$ cat src/rtl/adder_arb_pkg.sv
// Shared constants and helpers for the adder arbiter and its adder.
// Latency: n/a (package only).
// Backpressure: n/a.
// Contents: DW (datapath width), CNTW (op counter width), rr_next (round-robin successor).
package adder_arb_pkg;

  localparam int DW   = 32;
  localparam int CNTW = 16;

  // Successor of idx in a ring of n requesters.
  function automatic int rr_next(input int idx, input int n);
    return (idx >= n - 1) ? 0 : idx + 1;
  endfunction

endpackage

$ cat src/rtl/adder_arbiter_brent_kung.sv
// 32-bit Brent-Kung parallel-prefix adder: {cout,sum} = a + b + cin.
// Latency: combinational.
// Backpressure: none (pure logic).
// Ports: a, b (DW-bit operands), cin (carry-in), sum (DW-bit), cout (carry-out).
module Brent_kung_32bitt
  import adder_arb_pkg::*;
(
  input  logic [DW-1:0] a,
  input  logic [DW-1:0] b,
  input  logic          cin,
  output logic [DW-1:0] sum,
  output logic          cout
);

  localparam int AW = $clog2(DW);

  logic [DW-1:0] p0;
  logic [DW-1:0] gv;
  logic [DW-1:0] pv;

  always_comb begin
    int j;
    j  = 0;
    p0 = a ^ b;
    gv = a & b;
    pv = p0;
    // Fold cin into bit 0 so every prefix from bit 0 already includes it.
    gv[0] = gv[0] | (p0[0] & cin);
    // Up-sweep: build power-of-two spans.
    for (int d = 1; d < DW; d = d * 2) begin
      for (int i = 2 * d - 1; i < DW; i = i + 2 * d) begin
        j = i - d;
        gv[i[AW-1:0]] = gv[i[AW-1:0]] | (pv[i[AW-1:0]] & gv[j[AW-1:0]]);
        pv[i[AW-1:0]] = pv[i[AW-1:0]] & pv[j[AW-1:0]];
      end
    end
    // Down-sweep: fill the remaining prefixes from bit 0.
    for (int d = DW / 4; d >= 1; d = d / 2) begin
      for (int i = 3 * d - 1; i < DW; i = i + 2 * d) begin
        j = i - d;
        gv[i[AW-1:0]] = gv[i[AW-1:0]] | (pv[i[AW-1:0]] & gv[j[AW-1:0]]);
      end
    end
  end

  assign sum  = p0 ^ {gv[DW-2:0], cin};
  assign cout = gv[DW-1];

endmodule

$ cat src/rtl/adder_arbiter.sv
// Round-robin arbiter sharing one 32-bit adder among NREQ requesters, result registered.
// Latency: 1 cycle from accepted request to res_valid.
// Backpressure: req_ready only while the result slot is empty or being drained (res_ready).
// Ports: req_valid/req_ready/req_a/req_b/req_cin per requester; res_valid/res_ready/res_id/
//        res_sum/res_cout result; op_count saturating accept count.
// Option: define ADDER_ARBITER_OVF_EN to add res_ovf (signed overflow of the result).
module adder_arbiter
  import adder_arb_pkg::*;
#(
  parameter int NREQ = 4,
  parameter int IDW  = $clog2(NREQ)
) (
  input  logic               clk,
  input  logic               rst_n,
  input  logic [NREQ-1:0]    req_valid,
  output logic [NREQ-1:0]    req_ready,
  input  logic [DW*NREQ-1:0] req_a,
  input  logic [DW*NREQ-1:0] req_b,
  input  logic [NREQ-1:0]    req_cin,
  output logic               res_valid,
  input  logic               res_ready,
  output logic [IDW-1:0]     res_id,
  output logic [DW-1:0]      res_sum,
  output logic               res_cout,
  output logic [CNTW-1:0]    op_count
`ifdef ADDER_ARBITER_OVF_EN
  ,
  output logic               res_ovf
`endif
);

  logic [DW-1:0]   a_arr [NREQ];
  logic [DW-1:0]   b_arr [NREQ];
  logic [IDW-1:0]  gnt;
  logic            gnt_vld;
  logic            accept_ok;
  logic            xfer;
  logic [DW-1:0]   op_a, op_b, add_sum;
  logic            op_cin, add_cout;
  int              idx;

  logic            res_valid_q, res_valid_d;
  logic [DW-1:0]   res_sum_q, res_sum_d;
  logic            res_cout_q, res_cout_d;
  logic [IDW-1:0]  res_id_q, res_id_d;
  logic [CNTW-1:0] op_count_q, op_count_d;
  logic [IDW-1:0]  last_grant_q, last_grant_d;

  for (genvar i = 0; i < NREQ; i++) begin : g_unpack
    assign a_arr[i] = req_a[DW*i +: DW];
    assign b_arr[i] = req_b[DW*i +: DW];
  end

  // Grant depends only on req_valid and the pointer, never on operands.
  always_comb begin
    gnt     = '0;
    gnt_vld = 1'b0;
    idx     = rr_next(int'(last_grant_q), NREQ);
    for (int k = 0; k < NREQ; k++) begin
      if (!gnt_vld && req_valid[idx[IDW-1:0]]) begin
        gnt_vld = 1'b1;
        gnt     = idx[IDW-1:0];
      end
      idx = rr_next(idx, NREQ);
    end
  end

  assign accept_ok = !res_valid_q || res_ready;
  assign xfer      = gnt_vld && accept_ok;

  always_comb begin
    req_ready = '0;
    if (xfer) req_ready[gnt] = 1'b1;
  end

  assign op_a   = a_arr[gnt];
  assign op_b   = b_arr[gnt];
  assign op_cin = req_cin[gnt];

  Brent_kung_32bitt u_add (
    .a    (op_a),
    .b    (op_b),
    .cin  (op_cin),
    .sum  (add_sum),
    .cout (add_cout)
  );

  always_comb begin
    res_valid_d  = res_valid_q;
    res_sum_d    = res_sum_q;
    res_cout_d   = res_cout_q;
    res_id_d     = res_id_q;
    op_count_d   = op_count_q;
    last_grant_d = last_grant_q;
    if (xfer) begin
      // A new accept wins over a same-edge handoff: slot stays full.
      res_valid_d  = 1'b1;
      res_sum_d    = add_sum;
      res_cout_d   = add_cout;
      res_id_d     = gnt;
      last_grant_d = gnt;
      if (op_count_q != {CNTW{1'b1}}) op_count_d = op_count_q + 1'b1;
    end else if (res_ready) begin
      res_valid_d = 1'b0;
    end
  end

  always_ff @(posedge clk or negedge rst_n) begin
    if (!rst_n) begin
      res_valid_q  <= 1'b0;
      res_sum_q    <= '0;
      res_cout_q   <= 1'b0;
      res_id_q     <= '0;
      op_count_q   <= '0;
      // Pointing at the last index makes requester 0 the first searched.
      last_grant_q <= IDW'(NREQ - 1);
    end else begin
      res_valid_q  <= res_valid_d;
      res_sum_q    <= res_sum_d;
      res_cout_q   <= res_cout_d;
      res_id_q     <= res_id_d;
      op_count_q   <= op_count_d;
      last_grant_q <= last_grant_d;
    end
  end

  assign res_valid = res_valid_q;
  assign res_sum   = res_sum_q;
  assign res_cout  = res_cout_q;
  assign res_id    = res_id_q;
  assign op_count  = op_count_q;

`ifdef ADDER_ARBITER_OVF_EN
  logic res_ovf_q, res_ovf_d;

  always_comb begin
    res_ovf_d = res_ovf_q;
    if (xfer) res_ovf_d = (op_a[DW-1] == op_b[DW-1]) && (add_sum[DW-1] != op_a[DW-1]);
  end

  always_ff @(posedge clk or negedge rst_n) begin
    if (!rst_n) res_ovf_q <= 1'b0;
    else        res_ovf_q <= res_ovf_d;
  end

  assign res_ovf = res_ovf_q;
`endif

endmodule

$ cat config.mk
export PLATFORM = asap7
export DESIGN_NAME = adder_arbiter
export DESIGN_NICKNAME = d
export VERILOG_FILES = /design/src/rtl/adder_arb_pkg.sv /design/src/rtl/adder_arbiter_brent_kung.sv /design/src/rtl/adder_arbiter.sv
export SDC_FILE = /design/constraint.sdc
export NUM_CORES = 1
export LEC_CHECK = 0
export ABC_AREA = 1
export BUFFER_PORTS_ARGS = -buffer_cell BUFx3_ASAP7_75t_R
export CAP_MARGIN = 10
export CORE_UTILIZATION = 47
export CORNER = TC
export CTS_CLUSTER_SIZE = 16
export DETAILED_ROUTE_END_ITERATION = 8
export GPL_TIMING_DRIVEN = 1
export PLACE_DENSITY = 0.77
export SKIP_CTS_REPAIR_TIMING = 1
export SLEW_MARGIN = 25
export SYNTH_ARGS = -nofsm -noshare
export SYNTH_HDL_FRONTEND = slang
export SYNTH_SLANG_ARGS = --single-unit
export TNS_END_PERCENT = 5
$ cat constraint.sdc
# times in ps, capacitances in fF
create_clock -name clk -period 744 [get_ports clk]
set_input_delay 74.4 -clock clk [delete_from_list [all_inputs] [get_ports clk]]
set_output_delay 74.4 -clock clk [all_outputs]
set_load 0.5 [all_outputs]
$ cat asap7_excerpts/config.mk
# Some lines of asap7/config.mk
# A value set with ?= is a default, which the design's own settings replace.
export DONT_USE_CELLS          = *x1p*_ASAP7* *xp*_ASAP7*
export DONT_USE_CELLS          += SDF* ICG*
export MIN_ROUTING_LAYER       ?= M2
export MIN_CLK_ROUTING_LAYER   ?= M4
export MAX_ROUTING_LAYER       ?= M7
$ cat asap7_excerpts/tech.lef
# Some lines of asap7/lef/asap7_tech_1x_201209.lef
LAYER M1
  TYPE ROUTING ;
  DIRECTION VERTICAL ;
  PITCH 0.036 ;
  WIDTH 0.018 ;
END M1
LAYER M2
  TYPE ROUTING ;
  DIRECTION HORIZONTAL ;
  WIDTH 0.018 ;
  PITCH 0.045 0.036 ;
END M2
LAYER M3
  TYPE ROUTING ;
  DIRECTION VERTICAL ;
  PITCH 0.036 ;
  WIDTH 0.018 ;
END M3
LAYER M4
  TYPE ROUTING ;
  DIRECTION HORIZONTAL ;
  PITCH 0.048 ;
  WIDTH 0.024 ;
END M4
LAYER M5
  TYPE ROUTING ;
  DIRECTION VERTICAL ;
  PITCH 0.048 ;
  WIDTH 0.024 ;
END M5
LAYER M6
  TYPE ROUTING ;
  DIRECTION HORIZONTAL ;
  PITCH 0.064 ;
  WIDTH 0.032 ;
END M6
LAYER M7
  TYPE ROUTING ;
  DIRECTION VERTICAL ;
  PITCH 0.064 ;
  WIDTH 0.032 ;
  TYPE ROUTING ;
  DIRECTION VERTICAL ;
END M7
# Some lines of asap7/lef/asap7sc7p5t_28_R_1x_220121a.lef
SITE asap7sc7p5t
  CLASS CORE ;
  SIZE 0.054 BY 0.270 ;
END asap7sc7p5t
$ cat asap7_excerpts/setRC.tcl
# Some lines of asap7/setRC.tcl
# kohm/um and fF/um, for estimates until the routed wires are extracted.
set_layer_rc -layer M2 -resistance 4.62311E-02 -capacitance 1.84542E-01
set_layer_rc -layer M3 -resistance 3.63251E-02 -capacitance 1.53955E-01
set_layer_rc -layer M4 -resistance 2.03083E-02 -capacitance 1.89434E-01
set_layer_rc -layer M5 -resistance 1.93005E-02 -capacitance 1.71593E-01
set_layer_rc -layer M6 -resistance 1.18619E-02 -capacitance 1.76146E-01
set_layer_rc -layer M7 -resistance 1.25311E-02 -capacitance 1.47030E-01
set_wire_rc -signal -resistance 3.23151E-02 -capacitance 1.73323E-01
set_wire_rc -clock -resistance 5.13971E-02 -capacitance 1.44549E-01
$ cat asap7_excerpts/cells.lib
/* Parts of the Liberty data used for synthesis and timing (excerpt, values as in the source). It
   holds, for a selection of cell families, the type with the most total area after synthesis of run
   1. Some cells of the worst setup path after synthesis of run 1 are included. Delay tables are
   given for some arcs of that path. Further tables are examples, with their first few index points
   only. All files have the units and conditions of the first. Everything else is left out. */
/* asap7/lib/NLDM/asap7sc7p5t_AO_RVT_TT_nldm_211120.lib.gz */
library (asap7sc7p5t_AO_RVT_TT_nldm_211120) {
  delay_model : table_lookup;
  capacitive_load_unit (1,ff);
  leakage_power_unit : "1pW";
  time_unit : "1ps";
  voltage_unit : "1V";
  nom_temperature : 25;
  nom_voltage : 0.7;
  operating_conditions (PVT_0P7V_25C) {
    process : 1;
    temperature : 25;
    voltage : 0.7;
  }
  cell (AOI21x1_ASAP7_75t_R) {
    area : 0.11664;
    leakage_power () {
      value : 126.959;
    }
    pin (Y) {
      direction : output;
      function : "(!A1 * !B) + (!A2 * !B)";
    }
    pin (A1) {
      direction : input;
      capacitance : 1.11252;
    }
    pin (A2) {
      direction : input;
      capacitance : 0.963289;
    }
    pin (B) {
      direction : input;
      capacitance : 1.13437;
    }
  }
}
/* asap7/lib/NLDM/asap7sc7p5t_SEQ_RVT_TT_nldm_220123.lib */
library (asap7sc7p5t_SEQ_RVT_TT_nldm_220123) {
  lu_table_template (delay_template_7x7) {
    variable_1 : input_net_transition;
    variable_2 : total_output_net_capacitance;
  }
  power_lut_template (passive_power_template_7x1) {
    variable_1 : input_transition_time;
  }
  cell (DFFASRHQNx1_ASAP7_75t_R) {
    area : 0.37908;
    leakage_power () {
      value : 288.555;
    }
    pin (QN) {
      direction : output;
      function : "IQN";
      timing () {
        related_pin : "CLK";
        timing_sense : non_unate;
        timing_type : rising_edge;
        cell_fall (delay_template_7x7) {
          index_1 ("5, 10, 20, 40, 80, 160, 320");
          index_2 ("0.72, 1.44, 2.88, 5.76, 11.52, 23.04, 46.08");
          values ( \
            "52.3163, 58.133, 67.2161, 80.6453, 102.26, 141.037, 216.121", \
            "54.0278, 59.8579, 68.9454, 82.3745, 103.994, 142.767, 217.848", \
            "57.3852, 63.2169, 72.3062, 85.7377, 107.359, 146.133, 221.215", \
            "63.0432, 68.8819, 77.9739, 91.4094, 113.046, 151.79, 226.828", \
            "71.2421, 77.1001, 86.1947, 99.6339, 121.274, 160.028, 235.072", \
            "82.509, 88.3227, 97.4044, 110.844, 132.466, 171.227, 246.26", \
            "97.6352, 103.419, 112.47, 125.896, 147.549, 186.348, 261.403" \
          );
        }
      }
    }
    pin (CLK) {
      direction : input;
      capacitance : 0.462899;
      internal_power () {
        when : "(!D * !RESETN * !SETN * !QN)";
        rise_power (passive_power_template_7x1) {
          index_1 ("5, 10, 20");
          values ( \
            "0.267014, 0.264108, 0.259228" \
          );
        }
      }
    }
    pin (D) {
      direction : input;
      capacitance : 0.561679;
    }
    pin (RESETN) {
      direction : input;
      capacitance : 0.73979;
    }
    pin (SETN) {
      direction : input;
      capacitance : 1.07945;
    }
    ff (IQN,IQNN) {
      clear : "!SETN";
      clocked_on : "CLK";
      next_state : "!D";
      preset : "!RESETN";
    }
  }
}
/* asap7/lib/NLDM/asap7sc7p5t_SIMPLE_RVT_TT_nldm_211120.lib.gz */
library (asap7sc7p5t_SIMPLE_RVT_TT_nldm_211120) {
  lu_table_template (delay_template_7x7_x1) {
    variable_1 : input_net_transition;
    variable_2 : total_output_net_capacitance;
  }
  power_lut_template (power_template_7x7_x1) {
    variable_1 : input_transition_time;
    variable_2 : total_output_net_capacitance;
  }
  cell (NAND2x1_ASAP7_75t_R) {
    area : 0.08748;
    leakage_power () {
      value : 91.2355;
    }
    pin (Y) {
      direction : output;
      function : "(!A) + (!B)";
      timing () {
        related_pin : "B";
        timing_sense : negative_unate;
        timing_type : combinational;
        cell_fall (delay_template_7x7_x1) {
          index_1 ("5, 10, 20, 40, 80, 160, 320");
          index_2 ("0.72, 1.44, 2.88, 5.76, 11.52, 23.04, 46.08");
          values ( \
            "6.5223, 8.65977, 12.8212, 21.0656, 37.5115, 70.413, 136.198", \
            "8.14373, 10.2745, 14.4145, 22.6994, 39.1016, 72.107, 137.834", \
            "10.2158, 13.1088, 17.7457, 25.9856, 42.3784, 75.3163, 141.036", \
            "12.9037, 16.8992, 23.1671, 32.7547, 49.335, 82.1571, 147.899", \
            "15.9811, 21.3879, 30.0204, 43.0511, 62.8081, 95.4389, 161.352", \
            "19.2702, 26.6206, 38.4652, 56.308, 82.4591, 122.475, 188.335", \
            "21.6028, 31.7518, 47.6553, 72.2157, 108.6, 161.703, 241.635" \
          );
        }
      }
    }
    pin (A) {
      direction : input;
      capacitance : 0.990183;
    }
    pin (B) {
      direction : input;
      capacitance : 0.990331;
    }
  }
  cell (NOR2x1_ASAP7_75t_R) {
    area : 0.08748;
    leakage_power () {
      value : 82.0628;
    }
    pin (Y) {
      direction : output;
      function : "(!A * !B)";
      internal_power () {
        related_pin : "B";
        rise_power (power_template_7x7_x1) {
          index_1 ("5, 10, 20");
          index_2 ("0.72, 1.44");
          values ( \
            "0.228081, 0.232551", \
            "0.22085, 0.227728", \
            "0.215885, 0.21955" \
          );
        }
      }
    }
    pin (A) {
      direction : input;
      capacitance : 1.00136;
    }
    pin (B) {
      direction : input;
      capacitance : 1.01718;
    }
  }
}
## Cells and area after synthesis of run 1, for the excerpt's cell types

Instances and area:

| library cell | count | total area (um^2) |
|---|---|---|
| DFFASRHQNx1 | 54 | 20.470 |
| NOR2x1 | 136 | 11.897 |
| NAND2x1 | 109 | 9.535 |
| AOI21x1 | 77 | 8.981 |
| other types (27) | 494 | 53.509 |
| all cells | 870 | 104.393 |

## Slew, load and delay along the worst setup path after synthesis of run 1

OpenSTA, ideal clock, no wires.

| start of the path | value |
|---|---|
| path kind | register -> register |
| launch clock arrival | 0.0 ps |

Arcs:

| library cell | timing arc | edge in and out | input transition (ps) | output load (fF) | arc delay (ps) |
|---|---|---|---|---|---|
| DFFASRHQNx1 | CLK to QN | rise to fall | 0.0 | 2.95 | 65.8 |
| INVx1 | A to Y | fall to rise | 38.6 | 5.79 | 39.6 |
| NAND2x1 | B to Y | rise to fall | 56.2 | 1.51 | 19.1 |
| AOI21x1 | A2 to Y | fall to rise | 22.9 | 1.59 | 18.4 |
| NOR2x1 | B to Y | rise to fall | 24.5 | 2.92 | 21.4 |
| INVx1 | A to Y | fall to rise | 27.5 | 2.14 | 20.5 |
| NOR2x1 | A to Y | rise to fall | 25.3 | 2.07 | 20.2 |
| AOI21x1 | A1 to Y | fall to rise | 22.8 | 3.76 | 26.4 |
| INVx2 | A to Y | rise to fall | 39.8 | 5.13 | 22.7 |
| NAND2x2 | A to Y | fall to rise | 25.6 | 6.79 | 28.7 |
| NOR2x1 | B to Y | rise to fall | 38.8 | 4.97 | 33.2 |
| BUFx2 | A to Y | fall to fall | 40.9 | 4.14 | 35.9 |
| [7 not listed] | - | - | - | - | - |
| OAI21x1 | B to Y | fall to rise | 24.3 | 1.25 | 12.6 |
| OAI21x1 | B to Y | rise to fall | 21.8 | 0.95 | 13.6 |
| OAI21x1 | A2 to Y | fall to rise | 14.8 | 2.59 | 20.3 |
| NOR2x1 | B to Y | rise to fall | 32.4 | 0.96 | 15.2 |
| AOI21x1 | A2 to Y | fall to rise | 15.8 | 2.12 | 18.7 |
| OAI21x1 | A2 to Y | rise to fall | 26.3 | 4.83 | 24.8 |
| AOI21x1 | A2 to Y | fall to rise | 36.2 | 2.99 | 27.3 |
| OAI21x1 | A2 to Y | rise to fall | 35.9 | 1.58 | 16.7 |
| AOI21x1 | A2 to Y | fall to rise | 19.3 | 1.82 | 18.5 |
| FAx1 | A to CON | rise to fall | 24.0 | 0.96 | 21.0 |
| XOR2x2 | B to Y | fall to rise | 34.3 | 0.56 | 39.6 |
| AO21x1 | A1 to Y | rise to rise | 9.6 | 0.56 | 17.1 |

| end of the path | value |
|---|---|
| arrival | 798.0 ps |
| required time | 724.8 ps |
| setup slack | -73.1 ps |

==> impl.org, run 1 <==
** Logic synthesis
- Sequential element share of the synthesized area :: 0.196
- Distinct cells, synth :: 31
- Number of cells produced by synthesis :: 870
- After synthesis the netlist holds a flip-flop and latch count of 54.
- Averaged over all synthesized cells, the footprint is 0.120 um2.
- The synthesized netlist occupies a cell area of 104 um2.
- Yosys warning total :: 1

** Route
- DRC Markers :: 0
- For this run, the detailed router's first-pass iteration total came to 4.
- The routed design has 2.69 mm of wire.
- Vias per inst :: 6.58
- In this run, the number of DRC markers left after iteration 0 of detailed routing was 171.
- Routed length per instance :: 1.99 um
- Via count :: 8862
- Number of nets still failing antenna checks after routing :: 0

** Global routing
- M4 track utilization from global routing :: 0.0516
- In the global route stage, overall resource usage came out at 0.113.
- Number of global-route vias before repair :: 8923
- M2 Resource Use GR :: 0.233
- Entering global routing, the biggest net connects 55 pins.
- Total congestion overflow :: 0
- GRT busiest layer :: M2
- GRT M3 Usage :: 0.215
- Wire length of the first global-routing pass :: 4.20 mm

** Worst setup path
- On the critical path, the stage with the largest delay is an instance of DFFASRHQNx1_ASAP7_75t_R.
- In this run the worst setup path begins at last_grant_q[0].
- Data arrival time of the critical path :: 776 ps
- The startpoint identified for the worst register-to-register timing path is last_grant_q[0].
- Data on the critical path is required at its endpoint by 785 ps.
- STA classifies the critical path startpoint as a register.
- Endpoint type of the worst setup path :: register
- Critical-path maximum fanout :: 8
- The largest single stage delay on the critical path is 86 ps.
- The critical path is of the reg -> reg type.

** STA
- Unrepaired setup endpoints after global routing :: true
- Count of endpoints failing hold in the final timing report :: 0
- The smallest clock period supported by the final layout is computed as 735 ps.
- Worst hold margin :: 18.8 ps
- PnR worst setup slack :: 9.23 ps
- Setup violations remaining at the end of the flow were counted as 0.
- The max-slew violation count came to 0.
- For the final database, setup skew stands at 4.71 ps.
- Maximum clock rate :: 1360 MHz
- Final-layout setup total negative slack :: 0 ps
- At the pin with the least slew margin, the transition time is 191 ps.
- In the finished design, the share of the clock period the worst path needs comes to 0.988.
- Measured against its own limit, the worst slew margin works out to 0.404.

** Placed design
- The congestion estimate from routability-driven global placement came to 0.610.
- Summed over all nets, the half-perimeter wirelength after detailed placement is 2.26 mm.
- The count of buffers added on input and output ports is 322.
- Pre-CTS WS :: -25.5 ps

** Die
- Die span in y :: 16.9 um
- FP Rows :: 54
- The die is 16.9 um wide.
- Die outline area :: 286 um2
- Placeable Area :: 217 um2
- Initial core utilization :: 0.482
- In this run the count of I/O pins placed on the die edge is 323.

** Flow run
- Max-cap violations :: 0

** Clock network
- Bufs on Longest Clock Path :: 2
- Clock latency at the later pin of the worst-skew pair :: 60 ps
- In this run, CTS created clock tree buffers numbering 5.
- CTS tree :: built
- In this run the clock root is driven by a BUFx4_ASAP7_75t_R.
- After clock tree synthesis, the clock-pin slew on the worst setup and hold paths is 30 ps.
- The clock net in this run drives a total of 54 sinks.
- H-tree depth :: 2

** Run status
- Run status :: finished, final reports clean

** Cells and area
- Register cell area after layout :: 20.5 um2
- Number of fillers in the final layout :: 1273
- The repair_antennas step left the layout with diodes totalling 0.
- Fraction of layout cells with a size suffix above 1 :: 0.373
- The multi-input combinational cells in the finished layout cover a total of 75.9 um2.
- NumNets Final :: 1522
- Layout overhead on the synthesized area :: 33.4%

** Hold path
- The min-delay analysis places its worst path in the category in -> reg.
- HP Start :: res_ready
[cells by family after synthesis]
group | after synthesis | synth area share
simple gates | 317 | 0.299
compound gates | 265 | 0.304
buf+inv | 161 | 0.0831
xor+xnor | 55 | 0.0845
flops | 54 | 0.196
fa+ha+maj | 17 | 0.0332
other cells | 1 | 0.000419
[state kept, by name, summed over array words and instances (netlist names)]
| signal | cells |
|---|---|
| res_valid | 1 |
| res_sum | 32 |
| last_grant_q | 2 |
| op_count | 16 |
| res_id | 2 |
| res_cout | 1 |
[layout by cell type, fill, tap and decap left out, types with 2 or more instances in the layout]
cell type and n:
BUFx4_ASAP7_75t_R 5, NAND3x1_ASAP7_75t_R 43, XNOR2x2_ASAP7_75t_R 9, OAI21x1_ASAP7_75t_R 63, BUFx6f_ASAP7_75t_R 4, AOI22x1_ASAP7_75t_R 21
NAND2x2_ASAP7_75t_R 7, AOI221x1_ASAP7_75t_R 11, BUFx3_ASAP7_75t_R 353, AO22x1_ASAP7_75t_R 23, AOI21x1_ASAP7_75t_R 77, NOR2x1_ASAP7_75t_R 130
AOI211x1_ASAP7_75t_R 2, AND2x2_ASAP7_75t_R 15, DFFASRHQNx1_ASAP7_75t_R 54, AO221x1_ASAP7_75t_R 5, NOR2x2_ASAP7_75t_R 6, NOR3x1_ASAP7_75t_R 3
AND3x1_ASAP7_75t_R 6, OA21x2_ASAP7_75t_R 8, FAx1_ASAP7_75t_R 17, INVx1_ASAP7_75t_R 108, OR2x2_ASAP7_75t_R 2, INVx2_ASAP7_75t_R 4
AO21x1_ASAP7_75t_R 49, XOR2x2_ASAP7_75t_R 46, TIEHIx1_ASAP7_75t_R 54, NAND2x1_ASAP7_75t_R 103, OAI22x1_ASAP7_75t_R 6
[area by class of cell]
cell class	count	share of cell area
sequential	54	0.147
multi-input combinational	654	0.545
tie	54	0.0170
clock buffer	8	0.00691
inverter	112	0.0356
timing repair buffer	357	0.226
tap	108	0.0226
[cell usage after synthesis]
master	n	area [um2]
TIEHIx1_ASAP7_75t_R	1	0.0437
OAI21x1_ASAP7_75t_R	63	7.35
AO221x1_ASAP7_75t_R	5	0.729
OA21x2_ASAP7_75t_R	8	0.816
DFFASRHQNx1_ASAP7_75t_R	54	20.5
BUFx3_ASAP7_75t_R	5	0.437
OR2x2_ASAP7_75t_R	2	0.175
NOR2x1_ASAP7_75t_R	136	11.9
AND2x2_ASAP7_75t_R	15	1.31
INVx1_ASAP7_75t_R	110	4.81
NAND2x1_ASAP7_75t_R	109	9.54
AOI21x1_ASAP7_75t_R	77	8.98
OAI22x1_ASAP7_75t_R	6	0.875
AND3x1_ASAP7_75t_R	6	0.525
XNOR2x2_ASAP7_75t_R	9	1.44
AOI221x1_ASAP7_75t_R	11	2.25
AO21x1_ASAP7_75t_R	49	4.29
AO22x1_ASAP7_75t_R	23	3.02
BUFx4_ASAP7_75t_R	2	0.204
AND5x1_ASAP7_75t_R	1	0.117
NOR3x1_ASAP7_75t_R	3	0.481
BUFx5_ASAP7_75t_R	1	0.117
NAND2x2_ASAP7_75t_R	1	0.146
AOI22x1_ASAP7_75t_R	21	3.06
XOR2x2_ASAP7_75t_R	46	7.38
FAx1_ASAP7_75t_R	17	3.47
AOI211x1_ASAP7_75t_R	2	0.350
INVx2_ASAP7_75t_R	2	0.117
BUFx2_ASAP7_75t_R	41	2.99
OR5x1_ASAP7_75t_R	1	0.117
NAND3x1_ASAP7_75t_R	43	6.90
[critical path: cells and delay by family, from the launching register on]
family                     cells  cell delay, ps
adders and majority gates      3              88
and+or+nand+nor                6             118
DFF                            1              86
xor gates and xnor gates       1              41
AOI/OAI and AO/OA             13             269
buffers and inverters          5             108
[metrics by stage]
step | util | cell area, um2 | cells
4_1_cts | 0.633 | 137 | 1329
3_5_place_dp | 0.629 | 136 | 1321
3_3_place_gp | 0.629 | 136 | 1321
5_1_grt | 0.643 | 139 | 1347
6_report | 0.643 | 139 | 1347
2_1_floorplan | - | 107 | 923
[worst paths after layout]
check	end	slack, ps	depth (start not counted)
max reg2reg	res_sum[31]	9	28
min reg2reg	res_valid	61	1
max in group asynchronous	last_grant_q[1]	626	1
max	res_sum[31]	9	28
min	res_valid	19	2
min in group asynchronous	op_count[4]	34	1
[layer usage]
layer  wire, um  up-vias  share of wire
M7            0        -              0
M2          902     4574           0.34
M4          329      211           0.12
M1            -     3503              -
M5          255        0          0.095
M3         1200      574           0.45
M6            0        0              0
Power of run 1 is left out: the tool's default activity adds up to more than one toggle a clock period on the data nets, which glitch-free logic cannot reach.
==> run 2, diff against run 1 <==
Settings changed: MAX_ROUTING_LAYER set to M5, SKIP_CTS_REPAIR_TIMING 1 to not set.
==> impl.org, run 2 (synthesis gave the netlist of run 1 again) <==
** Placed design
- Pre-CTS WS :: -23.6 ps (was -25.5 ps)
- Half-perimeter wire length after detailed placement :: 2.26 mm (about the same)
- GPL Wtd Cong :: 0.688 (was 0.610)
- The port buffer count came to 322 (unchanged).
- The total placed instance area came to 136 um2 (unchanged).

** STA
- Setup clock skew after layout :: 4.36 ps (was 4.71 ps)
- The minimum clock period was 737 ps (was 735 ps).
- Max-Slew Margin vs Limit :: 0.402 (was 0.404)
- The transition time at the pin with the least slew margin was 191 ps (about the same).
- Maximum clock rate :: 1360 MHz (about the same)
- The max-slew violation count came to 0 (unchanged).
- The portion of the clock cycle consumed by the worst path in the final layout was 0.990 (was 0.988).
- PnR worst setup slack :: 7.17 ps (was 9.23 ps)
- Unrepaired setup endpoints after global routing :: true (unchanged)
- The final hold violation count came to 0 (unchanged).
- Final count of negative-setup-slack endpoints :: 0 (unchanged)

** Cells and area
- End-of-flow core utilization :: 0.639 (was 0.643)
- The number of flip-flops under the largest register name was 32 (unchanged).
- Top library cells by usage in the layout, fill and taps aside: BUFx3_ASAP7_75t_R, NOR2x1_ASAP7_75t_R, NAND2x1_ASAP7_75t_R, INVx1_ASAP7_75t_R, AOI21x1_ASAP7_75t_R (was BUFx3_ASAP7_75t_R, NOR2x1_ASAP7_75t_R, INVx1_ASAP7_75t_R, NAND2x1_ASAP7_75t_R, AOI21x1_ASAP7_75t_R).
- The area added between synthesis and finish was 32.6% (was 33.4%).
- The ratio of cells with drive above 1 in the final layout was 0.368 (was 0.373).
- The post-layout net count came to 1518 (was 1522).
- Antenna diode count :: 0 (unchanged)
- The post-route cell area is 138 um2 (was 139 um2).
- The most common cell after layout, fill and taps aside is BUFx3_ASAP7_75t_R (unchanged).

** Global routing
- Wire length of the first global-routing pass :: 4.20 mm (about the same)
- The remaining global-route overflow was 0 (unchanged).
- The via count of the first global-routing pass is 8850 (was 8923).
- The global-route total usage across every layer was 0.146 (was 0.113).
- Largest net degree at the start of global routing :: 55 (unchanged)

** Clock network
- The CTS tree is built (unchanged).
- H-tree depth :: 2 (unchanged)
- The number of CTS-inserted buffers was 5 (unchanged).
- Clock latency at the later pin of the worst-skew pair :: 59 ps (was 60 ps)
- The worst-case clock buffer depth was 2 (unchanged).
- The root buffer cell is BUFx4_ASAP7_75t_R (unchanged).
- Quantity of hold-fixing buffers added after cts :: 0
- Count of clock tree sinks :: 54 (unchanged)
- The clock transition at the registers of the reported paths came to 32 ps (was 30 ps).

** Run status
- Run status: finished, final reports clean (unchanged).

** Worst setup path
- The kind of cell adding the most delay to the critical path was compound AO/OA/AOI/OAI gates (unchanged).
- The category of the worst setup path capture point is a register (unchanged).
- Reg2reg start :: last_grant_q[0] (unchanged)
- Worst r2r path cells :: 27 (was 28)
- Cell repeated most along the worst path :: OAI21x1_ASAP7_75t_R
- The largest fanout of any net on the critical path came to 6 (was 8).
- CP Class :: reg -> reg (unchanged)
- The category of the worst setup path launch point is a register (unchanged).
- The worst flop-to-flop path endpoint is res_sum[31] (unchanged).
- Data arrival time of the critical path :: 780 ps (was 776 ps)
- Worst setup path startpoint :: last_grant_q[0] (unchanged)
- Critical Path Slowest Stage Cell :: DFFASRHQNx1_ASAP7_75t_R (unchanged)
- The number of cells on the critical path came to 27 (was 28).
- Required time of the critical path :: 787 ps (was 785 ps)
- The buffer and inverter count on the worst path is 4 (was 5).
- Critical Path Sink :: res_sum[31] (unchanged)
- Reg-to-reg setup timing slack :: 7 ps (was 9 ps)
- Delay contributed by the slowest stage of the critical path :: 87 ps (was 86 ps)

** Route
- The via count was 8858 (was 8862).
- DRT Pass-1 Iters :: 4 (unchanged)
- The count of unresolved DRC violations after routing was 0 (unchanged).
- The routed wire length per instance was 2.00 um (was 1.99 um).
- The post-detailed-route count of antenna-violating nets is 0 (unchanged).
- Total Wirelength :: 2.68 mm (was 2.69 mm)
- Number of DRC markers in iteration 0 :: 197 (was 171)
- Vias per inst :: 6.60 (was 6.58)

** Die
- Placeable Area :: 217 um2 (unchanged)
- Top Ports :: 323 (unchanged)
- The number of placement rows was 54 (unchanged).
- The die outline width came to 16.9 um (unchanged).
- The full die area was 286 um2 (unchanged).
- The starting utilization of the core area is 0.482 (unchanged).
- The chip height came to 16.9 um (unchanged).

** Hold path
- HP Start :: res_ready (unchanged)
- The class of the tightest hold or removal check was in -> reg (unchanged).
- The worst hold path stage count is 2 (unchanged).

** Flow run
- Max-cap violations :: 0 (unchanged)
run 2: final cells by class:
class / instances / area (um2)
clock buffers: 5 / 0.510
inverters: 112 / 4.99
well taps: 108 / 3.15
tie cells: 54 / 2.36
fillers: 1261 / 78.1
flip-flops and latches: 54 / 20.5
multi-input cells: 654 / 75.6
clock inverters: 3 / 0.248
repair buffers: 353 / 31.1
run 2: per-stage QoR:
step           TNS, ps  hold WS (ps)  std cells
2_1_floorplan     -349          47.7        923
3_3_place_gp     -19.3          60.7       1321
3_5_place_dp      -104          60.4       1321
4_1_cts              0          16.4       1336
5_1_grt          -87.0          15.8       1343
6_report             0          18.5       1343
run 2: repair_timing:
item,CTS,global route
resized for setup,1,5
pin swaps,5,16
endpoints found under the setup margin,9,12
setup buffers,7,7
run 2: worst min path at each step:
stage,endpoint,slack [ps]
6_report,res_valid,18
4_1_cts,res_valid,16
3_5_place_dp,res_valid,60
5_1_grt,res_valid,16
2_1_floorplan,last_grant_q[0],48
3_3_place_gp,res_valid,61
run 2: layer usage:
metal / vias to the layer above / wire [um] / global-route usage
M1: 3496 / - / -
M2: 4554 / 951 / 0.246
M3: 580 / 1160 / 0.206
M4: 228 / 307 / 0.0497
M5: 0 / 258 / 0.0543
M6: 0 / 0 / -
M7: - / 0 / -
Power of run 2 is left out for the same reason.
==> run 3, diff against run 2 <==
Settings changed: ABC_AREA 1 to not set, CORE_UTILIZATION 47 to 46.
==> impl.org, run 3 <==
** Logic synthesis
- The fraction of registers with async set or reset after synthesis was 1.00 (unchanged).
- Distinct cells, synth :: 39 (was 31)
- Most common cell in the netlist :: AND3x1_ASAP7_75t_R (was NOR2x1_ASAP7_75t_R)
- Sequential element share of the synthesized area :: 0.208 (was 0.196)
- Commonest cells in the synthesized netlist: AND3x1_ASAP7_75t_R, AO21x1_ASAP7_75t_R, INVx1_ASAP7_75t_R, OA21x2_ASAP7_75t_R, AO221x1_ASAP7_75t_R (was NOR2x1_ASAP7_75t_R, INVx1_ASAP7_75t_R, NAND2x1_ASAP7_75t_R, AOI21x1_ASAP7_75t_R, OAI21x1_ASAP7_75t_R).
- The count of mapped cells out of synthesis came to 824 (was 870).
- The synthesis-stage register bit count was 54 (unchanged).
- The post-synthesis cell type with the largest combined area is DFFASRHQNx1_ASAP7_75t_R (unchanged).
- Ranking of synthesized cells by area: DFFASRHQNx1_ASAP7_75t_R, AND3x1_ASAP7_75t_R, AO221x1_ASAP7_75t_R (was DFFASRHQNx1_ASAP7_75t_R, NOR2x1_ASAP7_75t_R, NAND2x1_ASAP7_75t_R).
- Main synth FF type :: DFFASRHQNx1_ASAP7_75t_R (unchanged)
- Netlist area before placement :: 98.5 um2 (was 104 um2)
- The per-instance average area after synthesis came to 0.119 um2 (was 0.120 um2).
- The share of the synthesized area in the top cell type is 0.208 (was 0.196).
- The warning count from the yosys run is 1 (unchanged).

** Worst setup path
- Kind of cell with the highest combined delay on the critical path :: compound AO/OA/AOI/OAI gates (unchanged)
- The buffer and inverter count on the worst path came to 1 (was 4).
- The number of cells on the critical path came to 16 (was 27).
- Reg-to-reg setup timing slack :: 11 ps (was 7 ps)
- Worst setup path startpoint :: last_grant_q[1] (was last_grant_q[0])
- Critical Path Sink :: res_sum[28] (was res_sum[31])
- Reg2reg start :: last_grant_q[1] (was last_grant_q[0])
- The largest fanout of any net on the critical path came to 107 (was 6).
- The endpoint required time on the critical path was 786 ps (was 787 ps).
- Traced cell by cell, the critical path runs through AOI21x1 -> NAND2x2 -> BUFx10 -> OA211x2 -> OR4x1 -> XOR2x1 -> OA211x2 -> OA31x2 -> OA31x2 -> AO32x1 -> AO21x2 -> OA21x2 -> OAI21x1 -> FAx1 -> AND2x2 -> AO21x1.
- Delay contributed by the slowest stage of the critical path :: 92 ps (was 87 ps)
- Endpoint of the worst register-to-register path :: res_sum[28] (was res_sum[31])
- The slowest cell on the critical path was OA211x2_ASAP7_75t_R (was DFFASRHQNx1_ASAP7_75t_R).
- The category of the worst setup path launch point is a register (unchanged).
- The worst-case reg-to-reg path depth came to 16 (was 27).
- Data arrival time of the critical path :: 775 ps (was 780 ps)
- Endpoint type of the worst setup path :: register (unchanged)
- CP Class :: reg -> reg (unchanged)

** Die
- FP Rows :: 53 (was 54)
- The area of the placeable core was 209 um2 (was 217 um2).
- Initial core utilization :: 0.472 (was 0.482)
- The die outline width was 16.6 um (was 16.9 um).
- Top Ports :: 323 (unchanged)
- The chip height is 16.6 um (was 16.9 um).
- Die outline area :: 277 um2 (was 286 um2)

** STA
- The max-slew headroom at the worst pin came to 0.224 (was 0.402).
- Final Max Tran Viols :: 0 (unchanged)
- Tcrit/Tclk final :: 0.986 (was 0.990)
- The transition time at the pin with the least slew margin came to 248 ps (was 191 ps).
- The minimum clock period was 733 ps (was 737 ps).
- The tightest hold margin was 30.8 ps (was 18.5 ps).
- Unrepaired setup endpoints after global routing: false (was true).
- Final count of negative-setup-slack endpoints :: 0 (unchanged)
- The final hold violation count was 0 (unchanged).
- The setup clock skew after layout was 4.65 ps (was 4.36 ps).
- The peak clock frequency supported by timing was 1360 MHz (about the same).

** Global routing
- GRT M3 Usage :: 0.220 (was 0.206)
- M2 Resource Use GR :: 0.263 (was 0.246)
- The M4 layer usage reported by global route is 0.0470 (was 0.0497).
- The wire length of the first global-routing pass is 4.28 mm (was 4.20 mm).
- Largest net degree at the start of global routing :: 108 (was 55)
- The global-route total usage across every layer was 0.153 (was 0.146).
- The via count of the first global-routing pass was 8645 (was 8850).
- GRT busiest layer :: M2 (unchanged)
- Total congestion overflow :: 0 (unchanged)

** Run status
- Run status :: finished, final reports clean (unchanged)

** Pwr
- Of the total power, the share spent switching nets is 0.392.
- Switching Power :: 0.349 mW
- Cell area power density :: 6900 nW/um2
- The share of total power dissipated in the clock network is 0.057.
- The internal portion of the total power is 0.542 mW.
- The share of total power dissipated in sequential elements is 0.170.
- Share of total power in combinational logic :: 0.774
- Static leakage :: 101 nW
- Peak supply drop :: 2260 uV

** Route
- Routed length per instance :: 2.21 um (was 2.00 um)
- Total Wirelength :: 2.78 mm (was 2.68 mm)
- DRC Markers :: 0 (unchanged)
- Vias per inst :: 7.26 (was 6.60)
- The number of iterations in the first detailed-routing pass is 7 (was 4).
- Number of DRC markers in iteration 0 :: 396 (was 197)
- The post-detailed-route count of antenna-violating nets came to 0 (unchanged).
- Via count :: 9143 (was 8858)

** Clock network
- The insertion delay of the later-clocked pin in the worst-skew pair came to 60 ps (was 59 ps).
- The worst-case clock buffer depth was 2 (unchanged).
- Count of clock tree sinks :: 54 (unchanged)
- The root buffer cell was BUFx4_ASAP7_75t_R (unchanged).
- The number of CTS-inserted buffers is 5 (unchanged).
- The CTS tree was built (unchanged).
- Post-CTS Setup Bufs :: 0 (was 7)
- H-tree depth :: 2 (unchanged)
- Clock-pin slew of the registers on the worst-case setup and hold paths :: 28 ps (was 32 ps)

** Placed design
- The cell count after placement is 1252 (was 1321).
- The weighted congestion reported at the end of routability-driven placement is 0.632 (was 0.688).
- The total placed instance area came to 128 um2 (was 136 um2).
- The detailed placer's ending HPWL is 2.25 mm (was 2.26 mm).
- Port bufs :: 322 (unchanged)

** Cells and area
- Number of fillers in the final layout :: 1151 (was 1261)
- Top library cells by usage in the layout, fill and taps aside: BUFx3_ASAP7_75t_R, AND3x1_ASAP7_75t_R, AO21x1_ASAP7_75t_R, INVx1_ASAP7_75t_R, OA21x2_ASAP7_75t_R (was BUFx3_ASAP7_75t_R, NOR2x1_ASAP7_75t_R, NAND2x1_ASAP7_75t_R, INVx1_ASAP7_75t_R, AOI21x1_ASAP7_75t_R).
- The area added between synthesis and finish is 31.1% (was 32.6%).
- Most frequent standard cell in the layout excluding fill and tap cells :: BUFx3_ASAP7_75t_R (unchanged)
- Antenna diode count :: 0 (unchanged)
- The post-route cell area was 129 um2 (was 138 um2).
- NumNets Final :: 1437 (was 1518)
- The ratio of cells with drive above 1 in the final layout came to 0.496 (was 0.368).
- The final instance count without filler cells was 1260 (was 1343).
- Flip-flop count of the largest register, all copies and words added :: 32 (unchanged)
- End-of-flow core utilization :: 0.619 (was 0.639)

** Hold path
- The class of the tightest hold or removal check was in -> async (was in -> reg).

** Flow run
- The max-capacitance violation count was 0 (unchanged).
run 3: cell count changes after synthesis, moves of 21 or more:
cell	before	now
AO221x1_ASAP7_75t_R	5	63
OA21x2_ASAP7_75t_R	8	71
AO22x1_ASAP7_75t_R	23	2
NAND3x1_ASAP7_75t_R	43	1
OAI21x1_ASAP7_75t_R	63	24
NOR2x1_ASAP7_75t_R	136	14
AOI21x1_ASAP7_75t_R	77	6
NAND2x1_ASAP7_75t_R	109	31
INVx1_ASAP7_75t_R	110	72
AO21x1_ASAP7_75t_R	49	84
AND2x2_ASAP7_75t_R	15	54
AOI22x1_ASAP7_75t_R	21	0
XOR2x2_ASAP7_75t_R	46	19
AND3x1_ASAP7_75t_R	6	118
run 3: area by class of cell:
class                      instances  area [um2]  area share
timing repair buffer             343        30.4       0.235
sequential                        54        20.5       0.159
tie                               54        2.36      0.0183
tap                              106        3.09      0.0239
inverter                          72        3.15      0.0244
multi-input combinational        623        68.7       0.532
clock buffer                       8       0.962     0.00746
run 3: per-stage QoR:
step | setup WS [ps] | power, mW | TNS [ps]
2_1_floorplan | -10.7 | 0.729 | -52.1
3_3_place_gp | 22.1 | 0.836 | 0
3_5_place_dp | 12.8 | 0.842 | 0
4_1_cts | 33.2 | 0.892 | 0
5_1_grt | 2.44 | 0.926 | 0
6_report | 10.7 | 0.891 | 0
run 3: layer usage:
layer / wire length [um] / share of wire
M2: 967 / 0.35
M3: 1260 / 0.45
M4: 357 / 0.13
M5: 198 / 0.071
M6: 0 / 0
M7: 0 / 0
run 3: worst min-delay path by stage:
stage                  from              end  slack (ps)
6_report              rst_n     op_count[15]          31
5_1_grt               rst_n     op_count[13]          35
4_1_cts           res_ready        res_valid          37
3_5_place_dp      res_id[1]        res_id[1]          59
3_3_place_gp   op_count[15]     op_count[15]          58
2_1_floorplan         rst_n  last_grant_q[0]          48
run 3: cells by family (layout without fill, tap and decap cells):
logic type / count (synthesis) / in the layout / synth area share
buffers and inverters: 146 / 423 / 0.0952
other: 1 / 54 / 0.000444
AO/OA/AOI/OAI: 265 / 265 / 0.301
AND/OR/NAND/NOR: 276 / 276 / 0.258
adder cells (fa/ha/maj): 32 / 32 / 0.0552
flip-flops: 54 / 54 / 0.208
XOR/XNOR: 50 / 50 / 0.0817
run 3: power groups by stage:
| stage | registers, mW | clock network (mW) | logic (mW) |
|---|---|---|---|
| finish | 0.151 | 0.0504 | 0.690 |
| global placement | 0.153 | 0 | 0.683 |
| global route | 0.153 | 0.0532 | 0.720 |
| floorplan | 0.152 | 0 | 0.577 |
| CTS | 0.151 | 0.0510 | 0.690 |
| detailed placement | 0.154 | 0 | 0.689 |
run 3: repair_timing:
action,CTS,global route
gates resized for setup,0,1
hold buffers,0,0
setup endpoints to repair,0,2
(Power assumes the default switching activity.)
